[src/rtl/mem_responder.sv]
// -----------------------------------------------------------------------------
// mem_responder
//   Single-outstanding memory responder for a CPU request/response channel.
//   A request is accepted in IDLE, waits LATENCY cycles in WAIT, and then
//   performs its load or store on the edge that enters RESP. The response is
//   held in RESP until the CPU takes it with resp_ready.
//   Storage is DEPTH 32-bit words. It is cleared by reset.
//
// Parameters
//   DEPTH    number of 32-bit words (power of two, 2..1024)
//   LATENCY  wait cycles between acceptance and response (0..15)
//
// Ports
//   clk         clock, rising edge
//   rst         asynchronous active-low reset
//   req_valid   request present            req_ready   request accepted this cycle
//   req_write   1 = store, 0 = load        req_addr    byte address
//   req_wdata   store data                 req_be      store byte enables
//   resp_valid  response present           resp_ready  CPU takes response
//   resp_rdata  load data (0 for stores and errors)
//   resp_err    misaligned or out-of-range request
// -----------------------------------------------------------------------------
module mem_responder #(
  parameter int DEPTH   = 64,
  parameter int LATENCY = 2
) (
  input  logic        clk,
  input  logic        rst,
  input  logic        req_valid,
  output logic        req_ready,
  input  logic        req_write,
  input  logic [31:0] req_addr,
  input  logic [31:0] req_wdata,
  input  logic [3:0]  req_be,
  output logic        resp_valid,
  input  logic        resp_ready,
  output logic [31:0] resp_rdata,
  output logic        resp_err
);

  localparam int          AW         = $clog2(DEPTH);
  localparam logic [3:0]  LAT_M1     = (LATENCY > 0) ? 4'(LATENCY - 1) : 4'd0;
  localparam logic [31:0] ADDR_LIMIT = 32'(4 * DEPTH);

  typedef enum logic [1:0] {IDLE, WAIT, RESP} state_e;

  state_e        state_q, state_d;
  logic [3:0]    cnt_q, cnt_d;
  logic          write_q, write_d;
  logic [31:0]   addr_q, addr_d;
  logic [31:0]   wdata_q, wdata_d;
  logic [3:0]    be_q, be_d;
  logic [31:0]   rdata_q, rdata_d;
  logic          err_q, err_d;
  logic [31:0]   mem_q [DEPTH];

  // The operation is taken from the live inputs when it executes on the
  // acceptance edge itself (LATENCY=0), otherwise from the latched request.
  logic          op_write;
  logic [31:0]   op_addr;
  logic [31:0]   op_wdata;
  logic [3:0]    op_be;
  logic          op_err;
  logic [AW-1:0] op_idx;
  logic [31:0]   wr_word;
  logic          do_op;
  logic          mem_we;

  // Gating with rst keeps req_ready low while reset is held, even though the
  // state register already reads IDLE.
  assign req_ready  = rst && (state_q == IDLE);
  assign resp_valid = (state_q == RESP);
  assign resp_rdata = rdata_q;
  assign resp_err   = err_q;

  assign op_write = (state_q == IDLE) ? req_write : write_q;
  assign op_addr  = (state_q == IDLE) ? req_addr  : addr_q;
  assign op_wdata = (state_q == IDLE) ? req_wdata : wdata_q;
  assign op_be    = (state_q == IDLE) ? req_be    : be_q;
  assign op_err   = (op_addr[1:0] != 2'b00) || (op_addr >= ADDR_LIMIT);
  assign op_idx   = op_addr[AW+1:2];

  // Byte-merge of the store data into the currently stored word.
  always_comb begin
    for (int b = 0; b < 4; b++) begin
      wr_word[8*b +: 8] = op_be[b] ? op_wdata[8*b +: 8] : mem_q[op_idx][8*b +: 8];
    end
  end

  always_comb begin
    // NOTE: every signal gets a default first so no path leaves it unassigned;
    // an unassigned path in always_comb would infer a latch.
    state_d = state_q;
    cnt_d   = cnt_q;
    write_d = write_q;
    addr_d  = addr_q;
    wdata_d = wdata_q;
    be_d    = be_q;
    rdata_d = rdata_q;
    err_d   = err_q;
    do_op   = 1'b0;

    case (state_q)
      IDLE: begin
        if (req_valid && req_ready) begin
          write_d = req_write;
          addr_d  = req_addr;
          wdata_d = req_wdata;
          be_d    = req_be;
          if (LATENCY == 0) begin
            state_d = RESP;
            do_op   = 1'b1;
          end else begin
            state_d = WAIT;
            cnt_d   = LAT_M1;
          end
        end
      end
      WAIT: begin
        if (cnt_q == 4'd0) begin
          state_d = RESP;
          do_op   = 1'b1;
        end else begin
          cnt_d = cnt_q - 4'd1;
        end
      end
      RESP: begin
        // No acceptance from here: the next request waits for IDLE.
        if (resp_ready) state_d = IDLE;
      end
      default: state_d = IDLE;
    endcase

    mem_we = do_op && op_write && !op_err;
    if (do_op) begin
      err_d   = op_err;
      rdata_d = (op_write || op_err) ? 32'd0 : mem_q[op_idx];
    end
  end

  // NOTE: sequential state uses non-blocking assignments so every flop samples
  // pre-edge values regardless of statement order.
  always_ff @(posedge clk or negedge rst) begin
    if (!rst) begin
      state_q <= IDLE;
      cnt_q   <= 4'd0;
      write_q <= 1'b0;
      addr_q  <= 32'd0;
      wdata_q <= 32'd0;
      be_q    <= 4'd0;
      rdata_q <= 32'd0;
      err_q   <= 1'b0;
    end else begin
      state_q <= state_d;
      cnt_q   <= cnt_d;
      write_q <= write_d;
      addr_q  <= addr_d;
      wdata_q <= wdata_d;
      be_q    <= be_d;
      rdata_q <= rdata_d;
      err_q   <= err_d;
    end
  end

  // NOTE: storage contents are architecturally zero after reset, so the array
  // is built from resettable flops rather than an un-reset RAM macro.
  always_ff @(posedge clk or negedge rst) begin
    if (!rst) begin
      for (int i = 0; i < DEPTH; i++) mem_q[i] <= 32'd0;
    end else if (mem_we) begin
      mem_q[op_idx] <= wr_word;
    end
  end

endmodule

[config.mk]
export PLATFORM = ihp-sg13g2
export DESIGN_NAME = mem_responder
export DESIGN_NICKNAME = d
export VERILOG_FILES = /design/src/rtl/mem_responder.sv
export SDC_FILE = /design/constraint.sdc
export NUM_CORES = 2
export LEC_CHECK = 0
export ABC_AREA = 1
export BUFFER_PORTS_ARGS = -buffer_cell sg13g2_buf_4
export CAP_MARGIN = 20
export CORE_ASPECT_RATIO = 0.6
export CORE_MARGIN = 22
export CORE_UTILIZATION = 55
export DETAILED_ROUTE_END_ITERATION = 6
export PLACE_DENSITY = 0.76
export SYNTH_ARGS = -nofsm -noshare
export SYNTH_HDL_FRONTEND = slang
export SYNTH_SLANG_ARGS = --single-unit
[constraint.sdc]
create_clock -name clk -period 2.1 [get_ports clk]
set_clock_uncertainty 0.15 [all_clocks]
set_input_delay 0.315 -clock clk [delete_from_list [all_inputs] [get_ports clk]]
set_output_delay 0.315 -clock clk [all_outputs]
set_load 0.01 [all_outputs]
==> metrics <==
cell area after layout between 200,000 and 300,000 um2; DRC Markers 0; clock power share roughly 25%; Sink Count between 2,000 and 2,500; hold depth 2; PnR Total Power between 150 and 200 mW; Starting Density between 50 and 60%; leakage 11,980 nW; drt wl/cell roughly 40 um; #FFs+latches synth approximately 2,200; Netlist cell types 25; synthesized area 233,100 um2; crit path from state_q[0]$_DFFE_PN0P_; RR Endpoint mem_q[182]$_DFFE_PN0P_; Final Hold Vio Count 0; grt ovf 0; post-synth net total about 15,000; reg2reg setup slack -630 ps; number of port buffers 107; worst hold endpoint cnt_q[3]$_DFFE_PN0P_; P per Cell Area ~610 nW/um2; Worst EP arrival between 2000 and 3000 ps; Rows around 130; data required time of the worst path between 2000 and 2500 ps; CP Max Fanout 8; P_int roughly 110 mW; r2r worst-path depth 23; core area approximately 420,000 um2; Via-to-Cell Ratio about 6.9; post-route antenna net violation count 0; Layout area overhead 18.27%; die span in y 548.3 um; pin count of the biggest net entering global routing 9; max-fanout violation count 1; utilization after layout between 60% and 70%; n_taps 0; wire length on Metal2 274,500 um; unrepaired setup endpoints after global routing true; # H-tree levels 6; WS Path Type reg2reg; wire length on Metal3 approximately 340,000 um; Final HPWL DP 529,200 um; register area share after synthesis between 40% and 50%; Final nets 17,404; layout cell share with drive strength beyond 1 roughly 28%; actual slew at the worst max-slew pin approximately 530 ps; placed cell area approximately 250,000 um2; routed via count ~120k; post-synthesis average cell area about 16 um2; Worst-path clk slew 30 ps; sw frac approximately a third; Gate power share about 40%; GRT Overall Usage between 15 and 20%; initial antenna violation count 5; clock buffer count from CTS ~340; Max clock buf depth 4; Metal4 routed WL ~65,000 um; min-delay src cnt_q[3]$_DFFE_PN0P_; final WL slightly above 700,000 um; setup TNS -1,054,450 ps; Max Slew Vio Count 0; minimum clock period approximately 2700 ps; Max Cap Viol 0; iteration count of the initial detailed-routing pass 5; Crit. End Element flop; CP startpoint kind flop; initial DRC count roughly 11,000; Die Area roughly 480,000 um2; period utilization 130.2%; sequential power share 34.2%; worst skew pair latency roughly 440 ps; CTS tree built; Hold Crit Class reg2reg; root buffer cell buf_16; FMAX roughly 0.37 GHz; # setup viols final 2,081; Yosys warnings 1; r2r startpoint state_q[0]$_DFFE_PN0P_; Worst VDD drop 0.1019 V; Setup WS post-layout -633.4 ps; first-pass GRT wire length 983,700 um; Placer Congestion roughly 0.59; outcome finished, violations left; failing checks max-fanout violations, negative setup slack; Top Ports between 100 and 150; max_slew headroom between 70% and 80%; Place WS -1075 ps; Die Wd roughly 900 um; Switching Power 53.79 mW; Mapped Cells between 10,000 and 15,000; vias in the first global route 115,475
==> flip-flops by register name (all words and copies together), names as in the netlist <==
name        count
be_q            4
addr_q         32
wdata_q        32
resp_rdata     32
mem_q        2048
state_q         2
cnt_q           4
write_q         1
resp_err        1
==> layout make-up <==
type / instances / area, um2
multi-input combinational: 10565 / 92400
clock buffer: 393 / 17830
antenna: 8 / 43.55
timing repair buffer: 3712 / 56260
inverter: 553 / 3525
sequential: 2156 / 105600
fill: 18851 / 146600
clock inverter: 1 / 10.89
==> layer usage <==
layer | track usage, % | share of wire [%]
Metal2 | 35.21 | 39
Metal5 | 1.642 | 3.0
Metal3 | 32.21 | 49
Metal4 | 1.903 | 9.2
==> power by group through the flow <==
stage	Sequential [mW]	Clock (mW)	Combinational, mW
after floorplan	57.6	0	41.8
final	57.2	41.3	68.8
after global routing	57.3	42.1	70.2
after detailed placement	57.7	0	57.0
after CTS	57.2	40.5	60.8
after global placement	57.6	0	56.4
==> what timing repair did <==
action	4_1_cts	5_1_grt
endpoints found under the hold margin	73	0
setup endpoints to repair	2080	2081
pin swaps	102	200
setup buffers	74	85
resized for setup	415	607
hold buffers	72	0
cloned	0	0
==> worst max path at each step <==
stage                               to  slack, ps  cells after the start
2_1_floorplan   mem_q[333]$_DFFE_PN0P_         60                     24
3_3_place_gp   mem_q[1762]$_DFFE_PN0P_       -920                     22
3_5_place_dp    mem_q[825]$_DFFE_PN0P_      -1070                     24
4_1_cts         mem_q[514]$_DFFE_PN0P_       -600                     23
5_1_grt         mem_q[854]$_DFFE_PN0P_       -760                     26
6_report        mem_q[182]$_DFFE_PN0P_       -630                     23
==> cells in the mapped netlist (all sizes together) <==
cell | instances | area share (%)
a21oi | 43 | 0.17
nor2 | 701 | 2.8
nand2 | 5607 | 20
buf | 1445 | 14
nand2b | 1 | 0.0039
dfrbpq | 2156 | 45
nand3 | 3692 | 14
nor3 | 3 | 0.012
mux2 | 21 | 0.16
o21ai | 470 | 1.8
nor4 | 8 | 0.037
nor2b | 14 | 0.058
nand4 | 5 | 0.023
inv | 553 | 1.5
==> through the flow <==
step	std cells	hold slack [ps]
finish	17388	123.2
global placement	16768	109.5
detailed placement	16777	114.7
CTS	17313	14.31
floorplan	14719	99.01
global route	17388	101.0
==> cell families after synthesis <==
family,Yosys count,synth area share [%]
buffers and inverters,1998,15.48
AOI/OAI and AO/OA,513,2.004
DFF,2156,45.31
and+or+nand+nor,10031,37.04
muxes,21,0.1635
==> cell usage in the layout (no fill, tap or decap) <==
cell           count
o21ai_1          470
nand2_2         1650
inv_1            477
nand3_1         3692
nand4_1            5
buf_2            582
nor2_1           222
nor2b_2            3
inv_4             63
buf_8            931
dlygate4sd3_1     72
nand2_1         3957
nor4_1             7
antennanp          8
inv_2              3
dfrbpq_2           1
a21oi_1           40
mux2_1            21
dfrbpq_1        2155
nor2_2           479
inv_8              9
nor4_2             1
a21oi_2            3
buf_1           1302
nor3_2             3
buf_16           601
nor2b_1           11
inv_16             2
buf_4            617
nand2b_1           1
==> critical path, stage by stage, from the launching register on <==
cell	delay, ps
dfrbpq_2	180
nor2_2	100
buf_8	120
o21ai_1	90
buf_8	120
buf_4	100
buf_4	100
buf_8	80
buf_8	90
buf_1	110
nand3_1	80
nand2_1	70
nor2_2	80
nand2_2	90
nand2_1	60
buf_4	130
nand2_2	60
nor2_2	140
nand3_1	190
buf_8	150
buf_16	90
buf_4	90
nand3_1	60
nand2_2	50
Power figures use the tool's default switching activity.
